**config.mk**
```make
export PLATFORM = asap7
export DESIGN_NAME = fetch_stage
export DESIGN_NICKNAME = d
export VERILOG_FILES = /design/src/rtl/fetch_stage.sv
export SDC_FILE = /design/constraint.sdc
export NUM_CORES = 1
export LEC_CHECK = 0
export BUFFER_PORTS_ARGS = -buffer_cell BUFx4_ASAP7_75t_R
export CAP_MARGIN = 20
export CORE_MARGIN = 0.5
export CORE_UTILIZATION = 41
export CORNER = TC
export DETAILED_ROUTE_END_ITERATION = 10
export GPL_TIMING_DRIVEN = 0
export SETUP_SLACK_MARGIN = 50.0
export SYNTH_ARGS = -nofsm -noshare
export SYNTH_HDL_FRONTEND = slang
export SYNTH_SLANG_ARGS = --single-unit
```
**constraint.sdc**
```tcl
# times in ps, capacitances in fF
create_clock -name clk -period 590 [get_ports clk]
set_input_delay 29.5 -clock clk [delete_from_list [all_inputs] [get_ports clk]]
set_output_delay 29.5 -clock clk [all_outputs]
set_load 0.5 [all_outputs]
```
**src/rtl/fetch_stage.sv**
```systemverilog
// Instruction fetch stage: owns the PC, fetches through imem req/ack into a one-entry decode register.
// Optional build macro FETCH_ALIGN_CHECK_EN: misaligned branch targets redirect to EXCEP_ADDR.
module fetch_stage #(
   parameter int                    INSTR_SIZE = 32,
   parameter int                    ADDR_SIZE  = 32,
   parameter logic [ADDR_SIZE-1:0]  BOOT_ADDR  = 32'h00001000,
   parameter logic [ADDR_SIZE-1:0]  EXCEP_ADDR = 32'h00002000,
   parameter logic [INSTR_SIZE-1:0] NOP_INSTR  = 32'h00000000
) (
   input  logic                  clk,
   input  logic                  rst,
   output logic                  imem_req,
   output logic [ADDR_SIZE-1:0]  imem_addr,
   input  logic                  imem_ack,
   input  logic [INSTR_SIZE-1:0] imem_rdata,
   output logic                  de_valid,
   output logic [INSTR_SIZE-1:0] de_instr,
   output logic [ADDR_SIZE-1:0]  de_pc,
   input  logic                  de_stall,
   input  logic                  br_taken,
   input  logic [ADDR_SIZE-1:0]  br_target,
   input  logic                  excep,
   output logic                  excep_misalign,
   output logic [1:0]            fsm_state
);

   // Handshake: imem_req and imem_addr rise together and are held until the cycle imem_ack
   // is seen (ack may come in the same cycle as req); decode takes de_instr when de_valid && !de_stall.
   typedef enum logic [1:0] {S_IDLE, S_FETCH, S_DROP} state_t;

   state_t                 state_q, state_d;
   logic [ADDR_SIZE-1:0]   pc_q;
   logic [ADDR_SIZE-1:0]   addr_q;
   logic                   pending_q;
   logic                   redirect;
   logic                   misalign_hit;
   logic [ADDR_SIZE-1:0]   redirect_target;
   logic                   accept;
   logic                   transfer;

`ifdef FETCH_ALIGN_CHECK_EN
   logic misalign_q;

   assign misalign_hit = br_taken && !excep && (br_target[1:0] != 2'b00);

   always_ff @(posedge clk or posedge rst) begin
      if (rst) misalign_q <= 1'b0;
      else     misalign_q <= misalign_hit;
   end

   assign excep_misalign = misalign_q;
`else
   assign misalign_hit   = 1'b0;
   assign excep_misalign = 1'b0;
`endif

   assign redirect        = excep || br_taken;
   assign redirect_target = (excep || misalign_hit) ? EXCEP_ADDR : br_target;

   // An outstanding request keeps its captured address even after a redirect moves the PC.
   assign imem_addr = pending_q ? addr_q : pc_q;
   assign transfer  = de_valid && !de_stall;
   assign accept    = (state_q == S_FETCH) && imem_req && imem_ack && !redirect;
   assign fsm_state = state_q;

   always_ff @(posedge clk or posedge rst) begin
      if (rst) state_q <= S_IDLE;
      else     state_q <= state_d;
   end

   always_comb begin
      state_d  = state_q;
      imem_req = 1'b0;
      case (state_q)
         S_IDLE: state_d = S_FETCH;
         S_FETCH: begin
            imem_req = pending_q || !de_valid || !de_stall;
            if (redirect && imem_req && !imem_ack) state_d = S_DROP;
         end
         S_DROP: begin
            // Stale request still has to complete; its data is thrown away.
            imem_req = 1'b1;
            if (imem_ack) state_d = S_FETCH;
         end
         default: state_d = S_IDLE;
      endcase
   end

   always_ff @(posedge clk or posedge rst) begin
      if (rst) begin
         pc_q      <= BOOT_ADDR;
         addr_q    <= BOOT_ADDR;
         pending_q <= 1'b0;
         de_valid  <= 1'b0;
         de_instr  <= NOP_INSTR;
         de_pc     <= BOOT_ADDR;
      end else begin
         pending_q <= imem_req && !imem_ack;
         addr_q    <= imem_addr;
         if (redirect) begin
            pc_q     <= redirect_target;
            de_valid <= 1'b0;
            de_instr <= NOP_INSTR;
         end else if (accept) begin
            pc_q     <= pc_q + ADDR_SIZE'(4);
            de_valid <= 1'b1;
            de_instr <= imem_rdata;
            de_pc    <= imem_addr;
         end else if (transfer) begin
            de_valid <= 1'b0;
            de_instr <= NOP_INSTR;
         end
      end
   end

endmodule

```
Word-level counts from Yosys, hierarchy flattened
Cells that the tools add are included.
- add/sub/neg operators: 1
- $mul: 0
- divide/modulo/power cells: 0
- magnitude comparators: 0
- equality and inequality tests: 4
- shifts and indexed selects: 0
- multiplexer cells: 14
- bitwise logic cells: 1
- reductions and logical operators: 19
- operators by type and width (operator ; count):
    32-bit 2-to-1 mux ; 7
    32-bit by 3-bit adder with 32-bit output, second input constant ; 1
    1-bit logical AND ; 7
    2-bit one-hot mux with 3 select lines ; 1
    1-bit zero test ; 4
    2-bit 2-to-1 mux ; 2
    2-bit AND reduction ; 2
    1-bit logical OR ; 3
    1-bit 2-to-1 mux ; 3
    3-bit nonzero test ; 1
    2-bit by 1-bit == test with 1-bit output, second input constant ; 1
    2-bit == test, second input constant ; 1
    2-bit zero test ; 1
    2-bit by 1-bit inequality test with 1-bit output, second input constant ; 1
    2-bit inequality test, second input constant ; 1
    1-bit one-hot mux with 2 select lines ; 1
    2-bit nonzero test ; 1
    1-bit NOT ; 1
- flip-flop bits (word level): 132
- bits in latches: 0
- memory bits (writable): 0
- ROM bits: 0
- input bits: 70
- output and inout port bits: 101
- word-level logic and storage cells: 46
- memories: 0

Longest topological paths before layout
Gate-level depths: netlist of run 1.
- word-level depth: 9
- mapped depth: 8
- gate-level depth less buffers: 5

Worst setup path before layout of run 1
No wires, ideal clock.
- kind: register to register
- from: register pc_q[2]
- to: register pc_q[23]
- library setup time: 19.9 ps
- arrival time: 317.2 ps
- data required time: 570.1 ps
- path slack: 252.8 ps
- cell stages (with the launch flop): 8
- buffers on the path: 2
- period minus slack after synthesis: 337.2 ps
- path through: DFFASRHQNx1 OR5x1 BUFx3 OR4x1 BUFx3 OR5x1 XOR2x2 OA211x2
- word-level cells in the longest chain between the ends: 3
- RTL lines (what ; line ; RTL):
    from (decl) ; 32 ; logic [ADDR_SIZE-1:0] pc_q;
    from (signal assigned) ; 101 ; pc_q <= redirect_target;
    from (signal assigned) ; 105 ; pc_q <= pc_q + ADDR_SIZE'(4);
    32-bit by 3-bit adder with 32-bit output ; 105 ;
    32-bit 2-to-1 mux ; 104 ; end else if (accept) begin
    32-bit 2-to-1 mux ; 100 ; if (redirect) begin
No other way between the ends. The select of a mux whose other input is x is not followed.
A chain may end at the register's enable or synchronous reset.

Worst setup path after layout of run 1
- from: register pending_q
- to: output port imem_addr[4]
- word-level cells in the longest chain between the ends: 1
- RTL lines (what ; line ; RTL):
    from (decl) ; 34 ; logic pending_q;
    from (signal assigned) ; 98 ; pending_q <= imem_req && !imem_ack;
    32-bit 2-to-1 mux ; 61 ; assign imem_addr = pending_q ? addr_q : pc_q;
    to (decl) ; 13 ; output logic [ADDR_SIZE-1:0] imem_addr,
No other way between the ends.

==> metrics, run 1 <==
outcome completed; Ant. Diodes 0; warnings from Yosys 1; Num CTS Buffers 17; M4 routed WL 245 µm; clk sink count 132; Critical Path End Type output port; placed cells 1017; r2r setup slk 231 ps; Worst Setup Start Kind flop; GRT Total Usage 0.115; Hold Crit Class primary input to flop; placed cell area 119 µm²; Final Hold Fails 0; Residual DRC 0; Max clock buf depth 2; Pre-antenna DRT Iters 4; Crit-path slowest cell DFFASRHQNx1; Simple-Gate Fraction of Synth Area 0.159; Cell Chain, Critical Path INVx1 -> BUFx2 -> NAND2x1 -> OA21x2 -> BUFx4; WHS 4.44 ps; Post-Syn Area 92.0 µm²; total global routing overflow 0; FMAX 2740 MHz; power consumption 0.929 mW; Critical path origin pending_q; Synth Instances 606; slew margin rel. 0.619; Via Count 7748; Non-Filler Instances 1168; DP Worst Slack 236 ps; crit path time final 365 ps; Worst EP arrival 336 ps; ratio of cells with drive above 1 in the final layout 0.407; die area 255 µm²; maximum VDD drop 2.01 mV; top-area cell type share of the netlist area 0.544; Cell variety after synth 32; post-synthesis register bit count 132; sequential share of the synthesized area 0.544; total negative slack 0 ps; Final Cycle Share 0.619; vias per cell 6.63; CP endpoint imem_addr[4]; RSZ-0062 raised after global routing no; vias in the first global route 7489; Worst-path clk slew 16 ps; adder-cell share of the synthesized area 0; M2 wire length 881 µm; Worst Reg-to-Reg Cells 7; Cell Pwr Density 6990 nW/µm²; most frequent cells in the layout BUFx4 (169), BUFx2 (158), DFFASRHQNx1 (132), TIEHIx1 (132), INVx1 (88); WP data required 561 ps; Final ANT Viol Nets 0; commonest non-fill, non-tap cell in the layout BUFx4; Site Rows 55; Area Growth Syn to Fin 44.5%; root buf cell BUFx4; Detailed Place HPWL 1690 µm; Slew @ Worst Pin 122 ps; pin count of the biggest net entering global routing 57; die width 16.0 µm; Final setup viols 0; Final Cell Area 133 µm²; Reg2Reg Launch Point pc_q[2]; Skew-Pair Late Insertion Delay 83 ps; leading area contributor after synthesis DFFASRHQNx1; max-slew violations 0; main combinational cell family by area after synthesis compound AO/OA/AOI/OAI gates; Critical Path Max Stage Delay 67 ps; skew final 4.51 ps; crit path max fanout 10; initial drt markers 143; CTS tree built; M3 wire len 1170 µm; final core utilization 0.601; htree depth 4; xor/xnor share of the synthesized area 0.00713; Port Buf Inserts 168; gpl congestion 0.557; first-pass GRT wire length 3790 µm; Synth area leaders DFFASRHQNx1 (54%), AO21x1 (5.0%), AO32x1 (4.9%); WL/cell 2.03 µm; Lkg Pwr 97.8 nW; fin nets 1115; synthesized area per cell 0.152 µm²; height of the die 16.0 µm; I/O pins 171; R2R Path End pc_q[23]; core area 221 µm²; Final Worst Setup Slack 225 ps; critical path class flop to output port; post-synthesis compound-gate area fraction 0.214; Post-CTS Setup Inserts 0; Starting Density 0.416; maximum capacitance violations 0; final WL 2380 µm
-- area by class of cell --
class / count / area (µm²)
Tap cell: 110 / 3.21
Clock inverter: 8 / 0.729
Inverter: 89 / 3.94
Buffer: 41 / 3.09
Timing Repair Buffer: 289 / 26.6
Fill cell: 1192 / 88.4
Tie cell: 133 / 5.82
Clock buffer: 24 / 4.64
Multi-Input combinational cell: 342 / 34.9
Sequential cell: 132 / 50.0
-- sequential cells by signal (all words and copies together), names as in the netlist --
register and flops:
addr_q 32, de_instr 32, de_pc 32, pc_q 32, fsm_state 2, de_valid 1, pending_q 1
-- logic make-up (layout without fill, tap and decap cells) --
group           after synthesis  after routing
compound gates              177            177
simple gates                161            161
flops                       132            132
buf+inv                     130            451
xor+xnor                      4              4
other cells                   2            133
-- layer usage --
layer  track usage  share of wire  up-vias
M1               -              -     2813
M6               0              0        0
M7               0              0        -
M2           0.262           0.37     4282
M5          0.0314          0.031        0
M3           0.230           0.49      544
M4          0.0433           0.10      109
-- power by group --
part           total [mW]  switching [mW]  internal [mW]
clock               0.280           0.113          0.168
combinational       0.323           0.136          0.186
sequential          0.326          0.0387          0.288
-- worst max-delay path: cells and delay by family, from the launching register on --
kind,cells,cell delay (ps)
buffers and inverters,3,127
AO/OA/AOI/OAI,1,28
AND/OR/NAND/NOR,1,24
flip-flops,1,67
-- how the worst min path moves through the flow --
stage                  startpoint  cells after the start           end  slack [ps]
finish                   de_stall                      3  de_instr[18]           4
global route        br_target[13]                      3      pc_q[13]         0.3
CTS                  br_target[1]                      3       pc_q[1]         0.4
detailed placement       imem_ack                      2  fsm_state[1]          54
global placement         imem_ack                      2  fsm_state[1]          53
floorplan                imem_ack                      1  fsm_state[1]          26
-- timing repair --
item | in CTS | in global routing
hold endpoints to repair | 103 | 2
hold buffers | 117 | 2
gates resized for setup | 0 | 0
-- synthesized netlist by cell type --
cell type      n
XOR2x2         3
OA33x2         2
NOR2x1        37
BUFx6f         1
NOR3x1         2
AND2x2        25
AO21x1        53
AO222x2        1
BUFx2         38
AO32x1        39
OA211x2        5
OAI21x1       16
OR5x1          5
OA21x2        16
AOI21x1       24
OA22x2         1
DFFASRHQNx1  132
XNOR2x1        1
BUFx3          2
TIELOx1        1
AOI22x1       11
OR2x2         12
OR4x1         16
AND3x1         6
AND4x1         1
AO22x1         6
OR3x1         23
INVx1         89
NAND2x1       34
OA31x2         2
TIEHIx1        1
AO33x2         1
Power figures use the tool's default switching activity.
==> inputs of run 2 (changes only) <==
--- a/config.mk
+++ b/config.mk
@@ -5,6 +5,7 @@
 export SDC_FILE = /design/constraint.sdc
 export NUM_CORES = 1
 export LEC_CHECK = 0
+export ABC_AREA = 1
 export BUFFER_PORTS_ARGS = -buffer_cell BUFx4_ASAP7_75t_R
 export CAP_MARGIN = 20
 export CORE_MARGIN = 0.5
@@ -12,6 +13,7 @@
 export CORNER = TC
 export DETAILED_ROUTE_END_ITERATION = 10
 export GPL_TIMING_DRIVEN = 0
+export PLACE_DENSITY = 0.66
 export SETUP_SLACK_MARGIN = 50.0
 export SYNTH_ARGS = -nofsm -noshare
 export SYNTH_HDL_FRONTEND = slang
==> constraint.sdc (replaced) <==
# times in ps, capacitances in fF
create_clock -name clk -period 320 [get_ports clk]
set_input_delay 16 -clock clk [delete_from_list [all_inputs] [get_ports clk]]
set_output_delay 16 -clock clk [all_outputs]
set_load 0.5 [all_outputs]
==> run 2 against run 1 <==
Compared with the run above:
- sequential share of layout area fell by 7.2 points
- hold slack worse by 1.4 ps
- clock skew rose by 1.1 ps
- synthesized cell count is 35% higher
- die area is 16% higher
- utilization is 4.0 points higher
- synthesized area grew 17%
- sequential power rose by 110%
- critical path depth did not move
- global-route usage is 0.67 points lower
- via count up 16%
- clock power rose by 69%
==> metrics, run 2 <==
top-area cell type share of the netlist area 0.465 (was 0.544); Crit-path slowest cell DFFASRHQNx1 (unchanged); GRT Total Usage 0.108 (was 0.115); delay-heaviest family, CP buffers and inverters (unchanged); WP data required 304 ps (was 561 ps); placed cell area 135 µm² (was 119 µm²); Final Cell Area 165 µm² (was 133 µm²); height of the die 17.2 µm (was 16.0 µm); WL/cell 1.81 µm (was 2.03 µm); total negative slack 0 ps (unchanged); Worst Setup Start Kind flop (unchanged); Async SR Flop Fraction 1.00 (unchanged); commonest non-fill, non-tap cell in the layout BUFx2 (was BUFx4); vias in the first global route 8386 (was 7489); fin nets 1426 (was 1115); pin count of the biggest net entering global routing 50 (was 57); die area 296 µm² (was 255 µm²); dominant cell by count in the synthesized netlist INVx1 (was DFFASRHQNx1); maximum capacitance violations 0 (unchanged); Max clock buf depth 2 (unchanged); Final setup viols 0 (unchanged); commonest cells in the netlist INVx1 (146), DFFASRHQNx1 (132), NAND2x1 (96), NOR2x1 (85), OR3x1 (67) (was DFFASRHQNx1 (132), INVx1 (89), AO21x1 (53), AO32x1 (39), BUFx2 (38)); Via Count 9024 (was 7748); slew margin rel. 0.423 (was 0.619); RSZ-0062 raised after global routing yes (was no); initial drt markers 137 (was 143); Final Hold Fails 0 (unchanged); Hold Crit Class primary input to flop (unchanged); die width 17.2 µm (was 16.0 µm); vias per cell 6.07 (was 6.63); Lkg Pwr 140 nW (was 97.8 nW); multi-input logic area 50.0 µm² (was 34.9 µm²); Final ANT Viol Nets 0 (unchanged); Cell Pwr Density 12700 nW/µm² (was 6990 nW/µm²); Seq. cell area 50.0 µm² (unchanged); Cell Chain, Critical Path BUFx6f -> BUFx4f -> NOR2x1 -> AO21x1 -> BUFx4 (was INVx1 -> BUFx2 -> NAND2x1 -> OA21x2 -> BUFx4); core area 257 µm² (was 221 µm²); first-pass GRT wire length 4120 µm (was 3790 µm); Synth Instances 816 (was 606); outcome completed (unchanged); root buf cell BUFx4 (unchanged); leading area contributor after synthesis DFFASRHQNx1 (unchanged); warnings from Yosys 1 (unchanged); Starting Density 0.418 (was 0.416); Critical Path Max Stage Delay 64 ps (was 67 ps); Site Rows 59 (was 55); crit path time final 295 ps; Non-Filler Instances 1486 (was 1168); Residual DRC 0 (unchanged); Pre-antenna DRT Iters 2 (was 4); total global routing overflow 0 (unchanged); crit path max fanout 8 (was 10); ratio of cells with drive above 1 in the final layout 0.418 (was 0.407); # fillers 1381 (was 1192); Cell variety after synth 27 (was 32); clk sink count 132 (unchanged); Final Cycle Share 0.923; Worst EP arrival 279 ps (was 336 ps); Slew @ Worst Pin 185 ps (was 122 ps); Critical Path End Type output port (unchanged); htree depth 4 (unchanged); Port Buf Inserts 169 (was 168); Ant. Diodes 0 (unchanged); critical path class flop to output port (unchanged); I/O pins 171 (unchanged); Skew-Pair Late Insertion Delay 84 ps (was 83 ps); placed cells 1236 (was 1017); skew final 5.56 ps (was 4.51 ps); worst path bufs/invs 3 (unchanged); CTS tree built (unchanged); FMAX 3390 MHz; synthesized area per cell 0.132 µm² (was 0.152 µm²); dominant synthesized flop cell DFFASRHQNx1 (unchanged); maximum VDD drop 4.81 mV (was 2.01 mV); Post-Syn Area 108 µm² (was 92.0 µm²); final WL 2690 µm (was 2380 µm); Synth area leaders DFFASRHQNx1 (46%), NAND2x1 (7.8%), NOR2x1 (6.9%) (was DFFASRHQNx1 (54%), AO21x1 (5.0%), AO32x1 (4.9%)); sequential share of the synthesized area 0.465 (was 0.544); most frequent cells in the layout BUFx2 (183), BUFx4 (167), INVx1 (143) (was BUFx4 (169), BUFx2 (158), DFFASRHQNx1 (132), TIEHIx1 (132), INVx1 (88)); Area Growth Syn to Fin 53.0% (was 44.5%); Worst-path clk slew 16 ps (about the same); gpl congestion 0.549 (was 0.557); max-slew violations 0 (unchanged); post-synthesis register bit count 132 (unchanged); Num CTS Buffers 17 (unchanged); Detailed Place HPWL 1870 µm (was 1690 µm)
==> run 2: path summary, 6_finish.rpt <==
path,cells after the start,start,end,slack (ps)
worst min register to register,1,de_instr[6],de_instr[6],55
worst min-delay path,5,imem_ack,pending_q,3
worst max-delay path,5,pending_q,imem_addr[26],25
worst max register to register,10,pending_q,de_pc[11],29
max in group asynchronous,7,rst,pc_q[12],189
min in group asynchronous,6,rst,de_instr[24],18
==> run 2: power by group <==
group / internal [mW] / switching, mW / total (mW)
logic: 0.559 / 0.379 / 0.939
clock network: 0.250 / 0.222 / 0.473
registers: 0.575 / 0.109 / 0.684
==> run 2: worst min-delay path: stages <==
cell and delay [ps]:
BUFx2 14, BUFx4 24, BUFx2 22, AOI21x1 8
BUFx2 17
==> run 2: final cells by class <==
| type | count | area share |
|---|---|---|
| Clock inverter | 13 | 0.0100 |
| Sequential cell | 132 | 0.304 |
| Buffer | 40 | 0.0362 |
| Tap cell | 118 | 0.0209 |
| Clock buffer | 18 | 0.0215 |
| Inverter | 148 | 0.0401 |
| Multi-Input combinational cell | 494 | 0.304 |
| Timing Repair Buffer | 390 | 0.228 |
| Tie cell | 133 | 0.0353 |
==> run 2: per-stage QoR <==
stage               worst slack [ps]  hold slack (ps)  total power, mW  utilization
CTS                             26.5            0.404             2.03        0.620
floorplan                       47.9             10.6             1.11            -
global placement               -59.8             40.7             1.39        0.522
finish                          24.8             3.03             2.10        0.640
global route                    16.7            0.123             2.16        0.640
detailed placement              16.0             40.9             1.40        0.525
==> run 2: timing repair <==
item / 4_1_cts / 5_1_grt
resized for setup: 107 / 61
pin swaps: 11 / 13
setup buffers: 23 / 13
hold buffers: 163 / 5
cloned: 10 / 5
setup endpoints to repair: 121 / 125
endpoints found under the hold margin: 105 / 5
==> run 2: cells by family after synthesis <==
| group | count (synthesis) | synth area share |
|---|---|---|
| simple gates | 325 | 0.273 |
| buf+inv | 188 | 0.0897 |
| flops | 132 | 0.465 |
| compound gates | 169 | 0.172 |
| other cells | 2 | 0.000813 |
==> run 2: per-layer routing <==
| metal | part of all wire | GRT usage | vias up | routed length [µm] |
|---|---|---|---|---|
| M7 | 0 | 0 | - | 0 |
| M6 | 0 | 0 | 0 | 0 |
| M1 | - | - | 3476 | - |
| M4 | 0.084 | 0.0217 | 105 | 226 |
| M3 | 0.50 | 0.219 | 521 | 1350 |
| M5 | 0.025 | 0.0242 | 0 | 66 |
| M2 | 0.39 | 0.267 | 4922 | 1050 |
==> inputs of run 3 (changes only) <==
--- a/config.mk
+++ b/config.mk
@@ -9,11 +9,10 @@
 export BUFFER_PORTS_ARGS = -buffer_cell BUFx4_ASAP7_75t_R
 export CAP_MARGIN = 20
 export CORE_MARGIN = 0.5
-export CORE_UTILIZATION = 41
+export CORE_UTILIZATION = 40
 export CORNER = TC
 export DETAILED_ROUTE_END_ITERATION = 10
 export GPL_TIMING_DRIVEN = 0
-export PLACE_DENSITY = 0.66
 export SETUP_SLACK_MARGIN = 50.0
 export SYNTH_ARGS = -nofsm -noshare
 export SYNTH_HDL_FRONTEND = slang
==> run 3 against run 2 <==
Compared with the run above:
- sequential cell count unchanged
- non-clock buffer count up 3
- wire length is 2.4% higher
- combinational power fell by 2%
- design area rose by 0.27%
- cell count up 0.34%
- clock skew increased by 0.96 ps
- die area is 2.4% higher
- critical path type unchanged
- maximum frequency up 0.39%
- setup slack better by 1.1 ps
==> metrics, run 3 (synthesis results as in run 2) <==
max-slew violations 0 (unchanged); Int Pwr 1.39 mW (about the same); WHS 1.33 ps (was 3.03 ps); Critical Path Max Stage Delay 64 ps (about the same); Hold EP de_instr[2] (was pending_q); hold path startpoint imem_rdata[2] (was imem_ack); initial drt markers 144 (was 137); placed cell area 135 µm² (about the same); CTS tree built (unchanged); RSZ-0062 raised after global routing yes (unchanged); vias per cell 6.08 (was 6.07); logic gate share of total power 0.438 (was 0.448); maximum VDD drop 4.81 mV (about the same); Starting Density 0.406 (was 0.418); commonest non-fill, non-tap cell in the layout BUFx2 (unchanged); slew margin rel. 0.665 (was 0.423); ratio of cells with drive above 1 in the final layout 0.428 (was 0.418); die width 17.4 µm (was 17.2 µm); clk sink count 132 (unchanged); R2R Path End de_instr[23] (was de_pc[11]); crit path time final 294 ps (was 295 ps); M3 wire len 1380 µm (was 1350 µm); height of the die 17.4 µm (was 17.2 µm); Final setup viols 0 (unchanged); Detailed Place HPWL 1910 µm (was 1870 µm); die area 303 µm² (was 296 µm²); worst path bufs/invs 3 (unchanged); Crit-path slowest cell DFFASRHQNx1 (unchanged); highest metal used M5 (unchanged); core area 265 µm² (was 257 µm²); GRT Total Usage 0.111 (was 0.108); Cell Chain, Critical Path BUFx6f -> BUFx12f -> NOR2x1 -> AO21x1 -> BUFx4 (was BUFx6f -> BUFx4f -> NOR2x1 -> AO21x1 -> BUFx4); skew final 6.53 ps (was 5.56 ps); Worst Hold Depth 6 (was 5); Site Rows 60 (was 59); Num CTS Buffers 17 (unchanged); Lkg Pwr 140 nW (about the same); Final Hold Fails 0 (unchanged); Residual DRC 0 (unchanged); final core utilization 0.623 (was 0.640); M4 routed WL 207 µm (was 226 µm); Skew-Pair Late Insertion Delay 85 ps (was 84 ps); M2 wire length 1090 µm (was 1050 µm); r2r setup slk 29 ps (about the same); Switching Share 0.340 (was 0.339); # fillers 1523 (was 1381); Seq pwr share 0.330 (was 0.327); WP data required 304 ps (about the same); fin nets 1429 (was 1426); Final Worst Setup Slack 25.9 ps (was 24.8 ps); Max clock buf depth 2 (unchanged); most frequent cells in the layout BUFx2 (184), BUFx4 (169), INVx1 (143) (was BUFx2 (183), BUFx4 (167), INVx1 (143)); Worst Reg-to-Reg Cells 8 (was 10); Critical Path End Type output port (unchanged); DP Worst Slack 17.3 ps (was 16.0 ps); Worst Setup Start Kind flop (unchanged); I/O pins 171 (unchanged); Via Count 9062 (was 9024); first-pass GRT wire length 4270 µm (was 4120 µm); critical path class flop to output port (unchanged); final WL 2760 µm (was 2690 µm); Final Cell Area 165 µm² (about the same); pin count of the biggest net entering global routing 56 (was 50); vias in the first global route 8337 (was 8386); Cell Pwr Density 12700 nW/µm² (about the same); Ant. Diodes 0 (unchanged); Pre-antenna DRT Iters 4 (was 2); root buf cell BUFx4 (unchanged); outcome completed (unchanged); Slew @ Worst Pin 107 ps (was 185 ps); Port Buf Inserts 169 (unchanged); Non-Filler Instances 1491 (was 1486); total global routing overflow 0 (unchanged); Area Growth Syn to Fin 53.5% (was 53.0%); crit path max fanout 10 (was 8); maximum capacitance violations 0 (unchanged); WL/cell 1.85 µm (was 1.81 µm); placed cells 1238 (was 1236); Sw Pwr 0.716 mW (was 0.711 mW); gpl congestion 0.556 (was 0.549); delay-heaviest family, CP buffers and inverters (unchanged); Hold Crit Class primary input to flop (unchanged); Reg2Reg Launch Point pending_q (unchanged); Worst EP arrival 278 ps (was 279 ps); Worst-path clk slew 18 ps (was 16 ps); Clock power frac 0.232 (was 0.226); htree depth 4 (unchanged); FMAX 3400 MHz (was 3390 MHz); Final Cycle Share 0.919 (was 0.923); Final ANT Viol Nets 0 (unchanged)
-- run 3: repair_timing --
| action | in CTS | in global routing |
|---|---|---|
| hold buffers | 161 | 8 |
| pin swaps | 19 | 23 |
| setup buffers | 23 | 18 |
| cloned | 8 | 4 |
| endpoints found under the setup margin | 120 | 124 |
| hold endpoints to repair | 97 | 8 |
| gates resized for setup | 100 | 67 |
-- run 3: worst max path at each step --
stage,start,endpoint,cells after the start
final,pending_q,imem_addr[15],5
after global placement,rst,pc_q[12],2
after global routing,pending_q,imem_addr[14],5
after floorplan,de_valid,de_instr[10],7
after detailed placement,de_valid,de_instr[25],7
after CTS,pending_q,imem_addr[15],5
-- run 3: tightest hold or removal path, delay by kind of cell --
family | cells | cell delay (ps)
simple gates | 1 | 15
compound gates | 1 | 8
buf+inv | 4 | 64
-- run 3: routing by layer --
metal | track usage | vias up
M1 | - | 3482
M2 | 0.273 | 4972
M3 | 0.226 | 497
M4 | 0.0202 | 111
M5 | 0.0242 | 0
M6 | 0 | 0
M7 | 0 | -
-- run 3: final cells by class --
cell class | instances | area [µm²] | share of cell area
plain buffers | 40 | 5.90 | 0.0358
clock buffers | 19 | 3.78 | 0.0229
clock inverters | 12 | 1.59 | 0.00962
inverters | 148 | 6.60 | 0.0400
multi-input cells | 494 | 50.5 | 0.306
flip-flops and latches | 132 | 50.0 | 0.303
well taps | 120 | 3.50 | 0.0212
tie cells | 133 | 5.82 | 0.0352
repair buffers | 393 | 37.4 | 0.226
-- run 3: power by group through the flow --
stage / logic, mW / clock network [mW] / registers (mW)
finish: 0.922 / 0.489 / 0.694
CTS: 0.860 / 0.493 / 0.683
floorplan: 0.432 / 0 / 0.673
global route: 0.964 / 0.510 / 0.702
global placement: 0.708 / 0 / 0.686
detailed placement: 0.714 / 0 / 0.686
-- run 3: stage by stage --
| step | setup TNS, ps | total power, mW |
|---|---|---|
| floorplan | 0 | 1.11 |
| global placement | -160 | 1.39 |
| detailed placement | 0 | 1.40 |
| CTS | 0 | 2.04 |
| global route | 0 | 2.18 |
| finish | 0 | 2.11 |
